<file path="src/rtl/leaf_out_arbiter.sv">
// leaf_out_arbiter
//   Two-requester round-robin arbiter merging two valid/ack word streams
//   into one registered output stream tagged with the source port.
//   Bursts of up to MAX_BURST words are granted while the other side waits;
//   a one-cycle arbitration bubble follows IDLE.
//
// Parameters
//   PAYLOAD_BITS  data word width
//   NUM_PORT_BITS port tag width
//   PORT_BASE     tag for requester 0 (requester 1 emits PORT_BASE+1)
//   MAX_BURST     max consecutive words per grant while the other waits (1..15)
//
// Ports
//   clk_user            clock, rising edge
//   reset_n             synchronous active-low reset
//   din_0/din_1         requester data
//   vld_0/vld_1         requester valid
//   ack_0/ack_1         word accepted from requester (combinational)
//   dout/dout_port      output word and its source tag
//   vld_out             output register holds a word
//   ack_in              downstream accepted the output word
//   grant_cnt_0/1       accepted-word counters (only with LEAF_OUT_ARBITER_STATS_EN)
//
// Build option
//   `define LEAF_OUT_ARBITER_STATS_EN adds the grant_cnt_0/1 ports and counters.
module leaf_out_arbiter #(
  parameter int unsigned PAYLOAD_BITS  = 32,
  parameter int unsigned NUM_PORT_BITS = 4,
  parameter int unsigned PORT_BASE     = 1,
  parameter int unsigned MAX_BURST     = 4
) (
  input  logic                     clk_user,
  input  logic                     reset_n,
  input  logic [PAYLOAD_BITS-1:0]  din_0,
  input  logic [PAYLOAD_BITS-1:0]  din_1,
  input  logic                     vld_0,
  input  logic                     vld_1,
  output logic                     ack_0,
  output logic                     ack_1,
  output logic [PAYLOAD_BITS-1:0]  dout,
  output logic [NUM_PORT_BITS-1:0] dout_port,
  output logic                     vld_out,
  input  logic                     ack_in
`ifdef LEAF_OUT_ARBITER_STATS_EN
  ,
  output logic [31:0]              grant_cnt_0,
  output logic [31:0]              grant_cnt_1
`endif
);

  localparam logic [NUM_PORT_BITS-1:0] TAG0      = NUM_PORT_BITS'(PORT_BASE);
  localparam logic [NUM_PORT_BITS-1:0] TAG1      = NUM_PORT_BITS'(PORT_BASE + 1);
  localparam logic [3:0]               BURST_LIM = 4'(MAX_BURST);

  typedef enum logic [1:0] {
    IDLE,
    GRANT0,
    GRANT1
  } state_t;

  state_t     state, state_nxt;
  logic [3:0] burst_cnt, burst_cnt_nxt;
  logic [3:0] burst_inc;
  logic       last_served, last_served_nxt;
  logic       load_ok;

  // Output register can take a new word when empty or being drained this cycle.
  assign load_ok = ~vld_out | ack_in;

  // Acks depend only on registered state, so a requester is never accepted
  // in the cycle it first raises vld from IDLE.
  assign ack_0 = reset_n & (state == GRANT0) & vld_0 & load_ok;
  assign ack_1 = reset_n & (state == GRANT1) & vld_1 & load_ok;

  assign burst_inc = burst_cnt + 4'd1;

  always_comb begin
    state_nxt       = state;
    burst_cnt_nxt   = burst_cnt;
    last_served_nxt = last_served;
    case (state)
      IDLE: begin
        burst_cnt_nxt = '0;
        if (vld_0 && vld_1) state_nxt = last_served ? GRANT0 : GRANT1;
        else if (vld_0)     state_nxt = GRANT0;
        else if (vld_1)     state_nxt = GRANT1;
      end
      GRANT0: begin
        if (!vld_0) begin
          state_nxt     = vld_1 ? GRANT1 : IDLE;
          burst_cnt_nxt = '0;
        end else if (ack_0) begin
          last_served_nxt = 1'b0;
          if (burst_inc == BURST_LIM) begin
            // Burst exhausted: hand over only if the other side is waiting,
            // otherwise start a fresh burst in place.
            burst_cnt_nxt = '0;
            if (vld_1) state_nxt = GRANT1;
          end else begin
            burst_cnt_nxt = burst_inc;
          end
        end
      end
      GRANT1: begin
        if (!vld_1) begin
          state_nxt     = vld_0 ? GRANT0 : IDLE;
          burst_cnt_nxt = '0;
        end else if (ack_1) begin
          last_served_nxt = 1'b1;
          if (burst_inc == BURST_LIM) begin
            burst_cnt_nxt = '0;
            if (vld_0) state_nxt = GRANT0;
          end else begin
            burst_cnt_nxt = burst_inc;
          end
        end
      end
      default: begin
        state_nxt     = IDLE;
        burst_cnt_nxt = '0;
      end
    endcase
  end

  always_ff @(posedge clk_user) begin
    if (!reset_n) begin
      state       <= IDLE;
      burst_cnt   <= '0;
      last_served <= 1'b1;
    end else begin
      state       <= state_nxt;
      burst_cnt   <= burst_cnt_nxt;
      last_served <= last_served_nxt;
    end
  end

  always_ff @(posedge clk_user) begin
    if (!reset_n) begin
      vld_out   <= 1'b0;
      dout      <= '0;
      dout_port <= '0;
    end else if (ack_0) begin
      vld_out   <= 1'b1;
      dout      <= din_0;
      dout_port <= TAG0;
    end else if (ack_1) begin
      vld_out   <= 1'b1;
      dout      <= din_1;
      dout_port <= TAG1;
    end else if (ack_in) begin
      vld_out   <= 1'b0;
    end
  end

`ifdef LEAF_OUT_ARBITER_STATS_EN
  always_ff @(posedge clk_user) begin
    if (!reset_n) begin
      grant_cnt_0 <= '0;
      grant_cnt_1 <= '0;
    end else begin
      if (ack_0) grant_cnt_0 <= grant_cnt_0 + 32'd1;
      if (ack_1) grant_cnt_1 <= grant_cnt_1 + 32'd1;
    end
  end
`endif

endmodule

</file>
<file path="config.mk">
export PLATFORM = ihp-sg13g2
export DESIGN_NAME = leaf_out_arbiter
export DESIGN_NICKNAME = d
export VERILOG_FILES = /design/src/rtl/leaf_out_arbiter.sv
export SDC_FILE = /design/constraint.sdc
export NUM_CORES = 1
export LEC_CHECK = 0
export BUFFER_PORTS_ARGS = -buffer_cell sg13g2_buf_4
export CORE_MARGIN = 24
export CORE_UTILIZATION = 46
export CTS_BUF_LIST = sg13g2_buf_8
export CTS_CLUSTER_SIZE = 5
export DETAILED_ROUTE_END_ITERATION = 12
export PLACE_DENSITY = 0.79
export REMOVE_ABC_BUFFERS = 1
export SLEW_MARGIN = 30
export SYNTH_ARGS = -nofsm -noshare
export SYNTH_HDL_FRONTEND = slang
export SYNTH_SLANG_ARGS = --single-unit
</file>
<file path="constraint.sdc">
create_clock -name clk_user -period 1 [get_ports clk_user]
set_input_delay 0.1 -clock clk_user [delete_from_list [all_inputs] [get_ports clk_user]]
set_output_delay 0.1 -clock clk_user [all_outputs]
set_load 0.02 [all_outputs]
</file>
; ---- Word-level counts from Yosys, hierarchy flattened
; Index checks and enable logic that the tools add are counted.
[totals]
ff_bits = 42
input_bits = 69
out_inout_bits = 39
word_cells = 70
[classes]
add_sub_neg = 1
n_eq_ne = 12
mux = 32
bitwise = 9
reduce_logical = 9
[ops]
columns = operator, count
row1 = 32-bit 2-to-1 mux, 2
row2 = 2-bit 2-to-1 mux, 12
row3 = 4-bit 2-to-1 mux, 5
row4 = 1-bit 2-to-1 mux, 10
row5 = 5-bit AND reduction, 2
row6 = 3-bit inequality test (second input constant), 3
row7 = 2-bit inequality test (second input constant), 4
row8 = 4-bit case mux with 2 select lines, 1
row9 = 1-bit AND, 6
row10 = 3-bit by 2-bit inequality test with 1-bit output (second input constant), 2
row11 = 2-bit case mux with 3 select lines, 1
row12 = 4-bit by 1-bit adder with 4-bit output (second input constant), 1
row13 = 4-bit by 3-bit equality test with 1-bit output (second input constant), 1
row14 = 2-bit nonzero test, 2
row15 = 3-bit nonzero test, 1
row16 = 2-bit by 1-bit equality test with 1-bit output (second input constant), 1
row17 = 2-bit equality test (second input constant), 1
row18 = 2-bit zero test, 1
row19 = 1-bit inverter, 2
row20 = 1-bit case mux with 2 select lines, 1
row21 = 2-bit AND reduction, 1
row22 = 2-bit OR reduction, 1
row23 = 1-bit logical AND, 1
row24 = 1-bit OR, 1

; ---- Depth between registers and ports, before layout
; Gate-level depths: netlist (run 1).
[depth]
depth_word = 7
ltp_mapped = 8
ltp_nobuf = 5

; ---- Worst setup path after synthesis (run 1)
; Ideal clock, no wire load.
[synth_timing]
kind = reg-to-reg
from = reg vld_out
to = reg dout[15]
setup_time_ns = 0.128
arrival_ns = 0.871
required_time_ns = 0.872
slack_ns = 0.001
stages_incl_launch_ff = 9
path_buffers = 3
period_less_slack_ns = 0.999
path_cell_list = dfrbpq_1 > nor2b_1 > buf_2 > or3_1 > buf_8 > inv_16 > buf_16 > o21ai_1 > a21oi_1
[synth_between]
elab_chain_len = 4
elab_cells_between_ends = 6
cone_classes = 1 x mux / 4 x bitwise / 1 x reduce/logical
[synth_lines]
columns = element, line
row1 = "start, declared", 42  ; output logic vld_out,
row2 = "start signal, assigned", 139  ; vld_out <= 1'b0;
row3 = "start signal, assigned", 143  ; vld_out <= 1'b1;
row4 = "start signal, assigned", 147  ; vld_out <= 1'b1;
row5 = 1-bit inverter, 68  ; assign load_ok = ~vld_out | ack_in;
row6 = 1-bit OR, 68
row7 = 1-bit AND, 73  ; assign ack_1 = reset_n & (state == GRANT1) & vld_1 & load_ok;
row8 = net ack_1, 39  ; output logic ack_1,
row9 = 2-bit nonzero test (no line), n/a
row10 = "end signal, assigned", 144  ; dout <= din_0;
row11 = "end signal, assigned", 148  ; dout <= din_1;
row12 = "end, declared", 40  ; output logic [PAYLOAD_BITS-1:0] dout,
; The timed path passes the listed nets, and every way through them passes these cells.
; A chain may end at the register's enable or synchronous reset.

; ---- Worst setup path after layout (run 1)
[layout_timing]
from = reg state[0]
to = reg dout[0]
[layout_between]
elab_chain_len = 5
elab_cells_between_ends = 10
cone_classes = 2 x eq/ne / 1 x mux / 6 x bitwise / 1 x reduce/logical
[layout_lines]
columns = element, line
row1 = "start, declared", 61  ; state_t state, state_nxt;
row2 = "start signal, assigned", 131  ; state <= state_nxt;
row3 = 2-bit by 1-bit equality test with 1-bit output or 2-bit equality test (tied branches), "72, 73"
row4 = 1-bit AND (on tied branches) (3 in a row), "72, 73"
row5 = 32-bit 2-to-1 mux or 2-bit nonzero test (tied branches), n/a
; Several ways; a longest one is shown, not always the timed one.

==> results.txt, run 1 <==
fmax -> 903.0 MHz
crit start category -> flop
Setup WS post-layout -> -107.4 ps
syn avg cell area -> 16.81 um2
Tmin final -> 1107 ps
First DRT Iteration DRCs -> 223
Pins Over Slew Limit -> 0
global-route wire length before repair -> 19.35 mm
Worst-Skew Late Latency -> 170 ps
pin count of the biggest net entering global routing -> 9
status -> complete, but fails checks
Switching Fraction -> 20.43%
number of global-route vias before repair -> 2659
die width -> 144.9 um
worst r2r dst -> dout[0]$_SDFFE_PN0P_
Boundary Pins -> 108
vias per cell -> 5.798
Cells after Synth -> 257
pins over their fanout limit -> 0
Hold-fix buffers, CTS -> 0
CTS clk-pin slew, worst paths -> 30 ps
Chip Height -> 144.9 um
Post-Route WL -> 13.34 mm
commonest non-fill, non-tap cell in the layout -> buf_4
ANT nets after route -> 0
Final Hold Fails -> 0
max-cap violations -> 0
leakage -> 173.6 nW
most frequent cells in the layout -> buf_4 (111), o21ai_1 (70), tiehi (42), dfrbpq_1 (40)
Pint -> 0.003683 W
Final Skew -> 4.112 ps
cell count of the worst reg-to-reg path -> 7
Max Root-Sink Buffers -> 2
Cells after DPL -> 427
failing checks -> negative setup slack
CTS tree -> built
Synth Register Bits -> 42
n_diodes -> 0
Combinational Power Share -> 20.8%
share of cells above drive strength 1 -> 37.09%
clock share of power -> 24.7%
Hold Crit Class -> in2reg
Inserted Clock Buffers -> 9
worst rel slew slack -> 92.93%
area delta synth->final -> 68.54%
Max rail drop VDD -> 5255 uV
CTS root buffer -> buf_8
overall power -> 0.004629 W
Synth cell types -> 29
number of antenna violations at the first check in global routing -> 0
core area -> 0.008753 mm2
Period Utilization, post-route -> 110.7%
Min-Delay Startpoint -> din_0[9]
Fillers -> 313
DP Area -> 0.006285 mm2
warning count from the yosys run -> 1
vias after detailed routing -> 2673
reg-to-reg slack, setup -> -110 ps
WS Path Type -> reg2reg
hpwl dp -> 9.986 mm
clock sink total -> 42
GRT overflow -> 0
FF-to-FF Start -> state[0]$_SDFFE_PN0P_
layout net count -> 526
Cells on Worst Hold Path -> 3
Worst Hold End -> dout[9]$_SDFFE_PN0P_
Starting Density -> 49.36%
Finished Layout Cells -> 461
Slew @ Worst Pin -> 177.2 ps
Core Util, Final -> 83.19%
drt drc -> 0
PortBufs -> 105
worst-path fanout max -> 8
first-pass iteration count of the detailed router -> 5
std cell rows -> 24
Sw Pwr -> 0.0009455 W
Flop pwr share -> 54.6%
Mapped Area -> 0.004320 mm2
Well-Tap Cells -> 0
Power Density -> 635.7 mW/mm2
Wirelength per Cell -> 28.94 um
Critical Path AT -> 1150 ps
Final Cell Area -> 0.007281 mm2
GPL Wtd Cong -> 0.5863
RSZ-0062 raised after global routing -> true
sequential area share after synthesis -> 47.63%
H-tree depth -> 3
total die area -> 0.02100 mm2
crit end category -> flop
Req. time, crit path -> 1050 ps
Total Routing Usage GR -> 8.237%
Final Setup Violations -> 41
==> state kept, by name, indices dropped and copies added (netlist names) <==
| signal | count |
|---|---|
| dout_port | 2 |
| state | 2 |
| dout | 32 |
| vld_out | 1 |
| last_served | 1 |
| burst_cnt | 4 |
==> critical path, cell delays in order, from the launching register on <==
cell and delay, ps:
dfrbpq_2 180, nand3b_1 150, buf_2 140, buf_8 90, buf_16 70, or4_1 170, o21ai_1 80, a21oi_1 100
==> logic make-up (layout without fill, tap and decap cells) <==
| logic type | count (synthesis) | count (layout) | synth area share (%) |
|---|---|---|---|
| DFF | 42 | 42 | 47.63 |
| other | 2 | 44 | 0.3360 |
| xor gates and xnor gates | 1 | 1 | 0.3360 |
| and+or+nand+nor | 67 | 67 | 18.44 |
| AOI/OAI and AO/OA | 110 | 110 | 23.56 |
| buffers and inverters | 35 | 197 | 9.702 |
==> metal layers <==
layer	global-route usage, %	up-vias	wire length [um]
Metal5	0	-	0
Metal4	0.1502	0	398
Metal3	13.07	90	5937
Metal2	20.59	1239	7006
Metal1	-	1344	-
==> final cells by class <==
type | instances | area, um2 | share of cell area (%)
multi-input combinational | 178 | 1854 | 25.47
tie | 44 | 319.3 | 4.386
sequential | 42 | 2061 | 28.31
clock inverter | 6 | 32.66 | 0.4485
clock buffer | 9 | 212.3 | 2.916
inverter | 5 | 68.95 | 0.9469
timing repair buffer | 177 | 2732 | 37.53
==> cell usage after synthesis <==
cell / count / area [um2]
buf_16: 3 / 136.1
buf_2: 4 / 36.29
a21o_1: 3 / 38.10
nand4_1: 2 / 21.77
or2_1: 1 / 9.072
nand2_1: 9 / 65.32
and2_1: 2 / 18.14
o21ai_1: 70 / 635.0
or4_1: 33 / 479.0
dfrbpq_1: 42 / 2058
nand3_1: 5 / 45.36
inv_16: 1 / 34.47
nand2b_1: 5 / 45.36
nor2b_2: 1 / 12.70
a21oi_1: 34 / 308.4
nor3_2: 1 / 16.33
a221oi_1: 1 / 14.52
buf_1: 21 / 152.4
buf_8: 1 / 23.59
a22oi_1: 2 / 21.70
or3_1: 1 / 12.70
tiehi: 1 / 7.258
nor2_1: 2 / 14.52
buf_4: 1 / 14.52
nor2b_1: 2 / 18.14
inv_1: 4 / 21.77
xor2_1: 1 / 14.52
nand3b_1: 3 / 38.10
tielo: 1 / 7.258
==> worst max-delay path by stage <==
stage                                startpoint                         to  slack, ps  cells after the start
after detailed placement  state[0]$_SDFFE_PN0P_      dout[25]$_SDFFE_PN0P_       -100                      6
after global routing      state[1]$_SDFFE_PN0P_       dout[6]$_SDFFE_PN0P_       -150                      7
after global placement    state[1]$_SDFFE_PN0P_       dout[8]$_SDFFE_PN0P_        -30                      6
final                     state[0]$_SDFFE_PN0P_       dout[0]$_SDFFE_PN0P_       -110                      7
after CTS                 state[0]$_SDFFE_PN0P_                      ack_1        -80                      5
after floorplan            vld_out$_SDFFE_PN0P_  dout_port[1]$_SDFFE_PP0P_      -1860                      4
==> stage by stage <==
step	hold slack [ps]	setup slack (ps)	TNS [ps]
2_1_floorplan	164.3	-1859	-68950
3_3_place_gp	287.3	-29.82	-326.5
3_5_place_dp	301.2	-102.2	-1588
4_1_cts	120.8	-80.45	-1276
5_1_grt	116.2	-150.2	-4177
6_report	128.7	-107.4	-1927
==> repair_timing <==
| item | in CTS | in global routing |
|---|---|---|
| gates cloned | 0 | 0 |
| pin swaps | 20 | 39 |
| endpoints found under the setup margin | 36 | 42 |
| setup buffers | 10 | 13 |
| resized for setup | 34 | 41 |
==> power by group through the flow <==
stage | Combinational (W) | Sequential (W) | Clock, W
floorplan | 0.000245 | 0.00260 | 0
global placement | 0.000758 | 0.00254 | 0
detailed placement | 0.000773 | 0.00254 | 0
CTS | 0.000844 | 0.00252 | 0.00116
global route | 0.00102 | 0.00253 | 0.00124
finish | 0.000961 | 0.00253 | 0.00114
Power figures use the tool's default switching activity.
==> run 2, diff against run 1 <==
--- a/config.mk
+++ b/config.mk
@@ -13,6 +13,7 @@
 export DETAILED_ROUTE_END_ITERATION = 12
 export PLACE_DENSITY = 0.79
 export REMOVE_ABC_BUFFERS = 1
+export SKIP_CTS_REPAIR_TIMING = 1
 export SLEW_MARGIN = 30
 export SYNTH_ARGS = -nofsm -noshare
 export SYNTH_HDL_FRONTEND = slang
==> results.txt, run 2 (same netlist as run 1, synthesis figures left out) <==
most frequent CP cell -> buf_8
n_diodes -> 0
std cell rows -> 24
Inserted Clock Buffers -> 9
failing checks -> negative setup slack
Well-Tap Cells -> 0
total die area -> 0.02100 mm2
Metal4 Resource Use GR -> 0.2789%
Biggest register -> dout
layout net count -> 523
number of antenna violations at the first check in global routing -> 0
number of global-route vias before repair -> 2597
H-tree depth -> 3
Hold Slack -> 131.4 ps
crit path cell chain -> buf_8 > nor2b_2 > nand4_1 > buf_2 > buf_8 > buf_4 > o21ai_1 > a21oi_1
Period Utilization, post-route -> 109.7%
wire length on Metal3 -> 5.844 mm
Final Skew -> 3.467 ps
WS Path Type -> reg2reg
Boundary Pins -> 108
crit end category -> flop
First DRT Iteration DRCs -> 214
CTS tree -> built
WL Metal4 -> 522 um
die width -> 144.9 um
grt Metal2 use -> 19.39%
Starting Density -> 49.36%
vias after detailed routing -> 2600
Top Usage Layer GRT -> Metal2
max-cap violations -> 0
Setup WS post-layout -> -97.39 ps
PortBufs -> 105
fmax -> 911.3 MHz
GPL Wtd Cong -> 0.5863
WL Metal2 -> 6.597 mm
area delta synth->final -> 64.64%
drt drc -> 0
Final Hold Fails -> 0
CP max stage delay -> 190 ps
worst rel slew slack -> 92.57%
GR Util Metal3 -> 12.77%
Hold Crit Class -> in2reg
Slew @ Worst Pin -> 186.3 ps
Post-Route WL -> 12.97 mm
core area -> 0.008753 mm2
most frequent cells in the layout -> buf_4 (111), o21ai_1 (70), tiehi (42), dfrbpq_1 (39), a21oi_1 (34)
worst-path fanout max -> 8
Tmin final -> 1097 ps
max FFs per register -> 32
commonest non-fill, non-tap cell in the layout -> buf_4
GRT overflow -> 0
top flop regs -> dout x32, burst_cnt x4
vias per cell -> 5.677
Wirelength per Cell -> 28.31 um
CTS root buffer -> buf_8
Req. time, crit path -> 1040 ps
clock sink total -> 42
leakage -> 177.4 nW
pins over their fanout limit -> 0
Max rail drop VDD -> 5139 uV
Max Root-Sink Buffers -> 2
global-route wire length before repair -> 18.55 mm
Power Density -> 644.2 mW/mm2
CTS clk-pin slew, worst paths -> 30 ps
pre-CTS WS -> -102.2 ps
pin count of the biggest net entering global routing -> 9
Total Routing Usage GR -> 7.918%
Critical Path AT -> 1130 ps
status -> complete, but fails checks
Final Setup Violations -> 41
Worst-Skew Late Latency -> 170 ps
share of cells above drive strength 1 -> 35.37%
Pins Over Slew Limit -> 0
crit start category -> flop
Critical-path top delay cell -> dfrbpq_2
Chip Height -> 144.9 um
RSZ-0062 raised after global routing -> true
Fillers -> 337
ANT nets after route -> 0
hpwl dp -> 9.986 mm
first-pass iteration count of the detailed router -> 4
## run 2: area by class of cell
type | instances | area [um2] | area share [%]
flip-flops and latches | 42 | 2063 | 29.01
tie cells | 44 | 319.3 | 4.490
repair buffers | 174 | 2582 | 36.30
inverters | 5 | 61.69 | 0.8673
multi-input cells | 178 | 1842 | 25.89
clock inverters | 6 | 32.66 | 0.4592
clock buffers | 9 | 212.3 | 2.985
## run 2: worst paths after layout
path | start | to | slack (ps) | cells after the start
setup / recovery | state[1]$_SDFFE_PN0P_ | dout[18]$_SDFFE_PN0P_ | -100 | 8
setup reg to reg | state[1]$_SDFFE_PN0P_ | dout[18]$_SDFFE_PN0P_ | -100 | 8
hold reg to reg | dout_port[1]$_SDFFE_PP0P_ | dout_port[1]$_SDFFE_PP0P_ | 330 | 2
hold / removal | din_0[9] | dout[9]$_SDFFE_PN0P_ | 130 | 3
## run 2: metal layers
| metal | vias up | share of wire (%) |
|---|---|---|
| Metal3 | 70 | 45 |
| Metal2 | 1196 | 51 |
| Metal5 | - | 0.031 |
| Metal1 | 1332 | - |
| Metal4 | 2 | 4.0 |
## run 2: per-stage QoR
step / power, W / setup TNS, ps / area (um2) / cells / utilization (%)
2_1_floorplan: 0.002845 / -68950 / 4262 / 269 / -
3_3_place_gp: 0.003293 / -326.5 / 6285 / 427 / 71.81
3_5_place_dp: 0.003313 / -1588 / 6285 / 427 / 71.81
4_1_cts: 0.004460 / -2468 / 6530 / 442 / 74.61
5_1_grt: 0.004762 / -3624 / 7112 / 458 / 81.26
6_report: 0.004582 / -1805 / 7112 / 458 / 81.26
## run 2: where the power goes
group / switching [W] / internal (W)
logic: 0.000402 / 0.000502
registers: 0.0000594 / 0.00247
clock network: 0.000471 / 0.000680
## run 2: critical path, delay by kind of cell, from the launching register on
family	cells	cell delay [ps]
buf+inv	4	380
simple gates	2	210
flops	1	190
compound gates	2	180
==> run 3, diff against run 2 <==
--- a/config.mk
+++ b/config.mk
@@ -8,9 +8,10 @@
 export BUFFER_PORTS_ARGS = -buffer_cell sg13g2_buf_4
 export CORE_MARGIN = 24
 export CORE_UTILIZATION = 46
-export CTS_BUF_LIST = sg13g2_buf_8
+export CTS_BUF_LIST = sg13g2_buf_2
 export CTS_CLUSTER_SIZE = 5
 export DETAILED_ROUTE_END_ITERATION = 12
+export HOLD_SLACK_MARGIN = 0.15
 export PLACE_DENSITY = 0.79
 export REMOVE_ABC_BUFFERS = 1
 export SKIP_CTS_REPAIR_TIMING = 1
==> results.txt, run 3 (same netlist as run 1, synthesis figures left out) <==
status -> complete, but fails checks
failing checks -> negative setup slack
fmax -> 782.3 MHz
First DRT Iteration DRCs -> 299
leakage -> 149.1 nW
Final Hold Fails -> 0
GRT overflow -> 0
Chip Height -> 144.9 um
Hold Crit Class -> in2reg
Core Util, Final -> 89.45%
Well-Tap Cells -> 0
core area -> 0.008753 mm2
hpwl dp -> 9.986 mm
H-tree depth -> 3
Fillers -> 266
most frequent CP cell -> buf_4
Tmin final -> 1278 ps
WL Metal2 -> 8.484 mm
Wirelength per Cell -> 31.64 um
wire length on Metal3 -> 6.660 mm
n_diodes -> 0
Total Routing Usage GR -> 7.848%
vias per cell -> 5.959
share of cells above drive strength 1 -> 32.23%
number of global-route vias before repair -> 2627
die width -> 144.9 um
total die area -> 0.02100 mm2
crit end category -> flop
Slew @ Worst Pin -> 197.1 ps
drt drc -> 0
Req. time, crit path -> 1160 ps
Setup WS post-layout -> -278.4 ps
CP max stage delay -> 210 ps
Worst-Skew Late Latency -> 260 ps
GPL Wtd Cong -> 0.5863
first-pass iteration count of the detailed router -> 4
Post-Route WL -> 16.29 mm
ANT nets after route -> 0
Sw Pwr -> 0.0009718 W
max FFs per register -> 32
Flop pwr share -> 59.4%
Inserted Clock Buffers -> 9
Combinational Power Share -> 25.5%
number of antenna violations at the first check in global routing -> 0
pin count of the biggest net entering global routing -> 9
Boundary Pins -> 108
Setup Total Neg Slack -> -8470 ps
Period Utilization, post-route -> 127.8%
max-cap violations -> 0
crit start category -> flop
Pint -> 0.003238 W
std cell rows -> 24
Biggest register -> dout
clock share of power -> 15.1%
layout net count -> 580
Switching Fraction -> 23.08%
worst-path fanout max -> 5
Final Setup Violations -> 44
WS Path Type -> reg2reg
cell count of the worst reg-to-reg path -> 9
Power Density -> 537.8 mW/mm2
Critical-path top delay cell -> dfrbpq_1
Cells on Worst Hold Path -> 4
top flop regs -> dout x32, burst_cnt x4
Critical Path AT -> 1430 ps
crit path cell chain -> buf_1 > nand2b_1 > nand4_1 > buf_4 > buf_2 > buf_8 > buf_4 > o21ai_1 > a21oi_1
Pins Over Slew Limit -> 0
most frequent cells in the layout -> buf_4 (111), o21ai_1 (70), dlygate4sd3_1 (49), tiehi (42), dfrbpq_1 (40)
WL Metal4 -> 1.112 mm
clock sink total -> 42
PortBufs -> 105
global-route wire length before repair -> 18.40 mm
worst rel slew slack -> 92.14%
Hold Slack -> 170.2 ps
CTS root buffer -> buf_2
pins over their fanout limit -> 0
Final Skew -> 15.95 ps
CTS clk-pin slew, worst paths -> 80 ps
commonest non-fill, non-tap cell in the layout -> buf_4
area delta synth->final -> 81.23%
overall power -> 0.004210 W
Max rail drop VDD -> 7623 uV
vias after detailed routing -> 3069
RSZ-0062 raised after global routing -> true
Max Root-Sink Buffers -> 2
Starting Density -> 49.36%
CTS tree -> built
-- run 3: changes by cell type in the layout (fill, tap and decap cells not counted), sizes merged --
cell / before / now
buf: 183 / 191
dlygate4sd3: 0 / 49
-- run 3: area by class of cell --
class                           instances  area, um2  share of cell area (%)
Clock buffer                            9      81.65                   1.043
Sequential cell                        42       2061                   26.33
Multi-Input combinational cell        178       1847                   23.59
Timing Repair Buffer                  231       3418                   43.66
Tie cell                               44      319.3                   4.079
Inverter                                5      68.95                  0.8806
Clock inverter                          6      32.66                  0.4171
-- run 3: power groups by stage --
stage | registers [W] | logic (W) | clock network [W]
after CTS | 0.00249 | 0.000776 | 0.000606
after global placement | 0.00254 | 0.000758 | 0
final | 0.00250 | 0.00107 | 0.000636
after detailed placement | 0.00254 | 0.000773 | 0
after floorplan | 0.00260 | 0.000245 | 0
after global routing | 0.00250 | 0.00114 | 0.000713
-- run 3: final timing paths --
kind / startpoint / endpoint / slack [ps]
worst min register to register: burst_cnt[2]$_SDFFE_PN0P_ / burst_cnt[2]$_SDFFE_PN0P_ / 350
worst max register to register: vld_out$_SDFFE_PN0P_ / dout[11]$_SDFFE_PN0P_ / -280
worst min-delay path: din_1[8] / dout[8]$_SDFFE_PN0P_ / 170
worst max-delay path: vld_out$_SDFFE_PN0P_ / dout[11]$_SDFFE_PN0P_ / -280
-- run 3: worst max-delay path, delay by kind of cell (launching register included) --
| family | cells | cell delay, ps |
|---|---|---|
| flip-flops | 1 | 210 |
| AND/OR/NAND/NOR | 2 | 270 |
| AO/OA/AOI/OAI | 2 | 200 |
| buffers and inverters | 5 | 480 |
-- run 3: per-layer routing --
layer / vias up / GRT usage (%) / share of wire [%]
Metal1: 1449 / - / -
Metal2: 1457 / 19.07 / 52
Metal3: 160 / 12.77 / 41
Metal4: 3 / 0.2789 / 6.8
Metal5: - / 0 / 0.23
-- run 3: through the flow --
| step | std cells | cell area (um2) | worst slack, ps |
|---|---|---|---|
| after floorplan | 269 | 4262 | -1859 |
| after global placement | 427 | 6285 | -29.82 |
| after detailed placement | 427 | 6285 | -102.2 |
| after CTS | 442 | 6399 | -310.3 |
| after global routing | 515 | 7829 | -337.3 |
| final | 515 | 7829 | -278.4 |
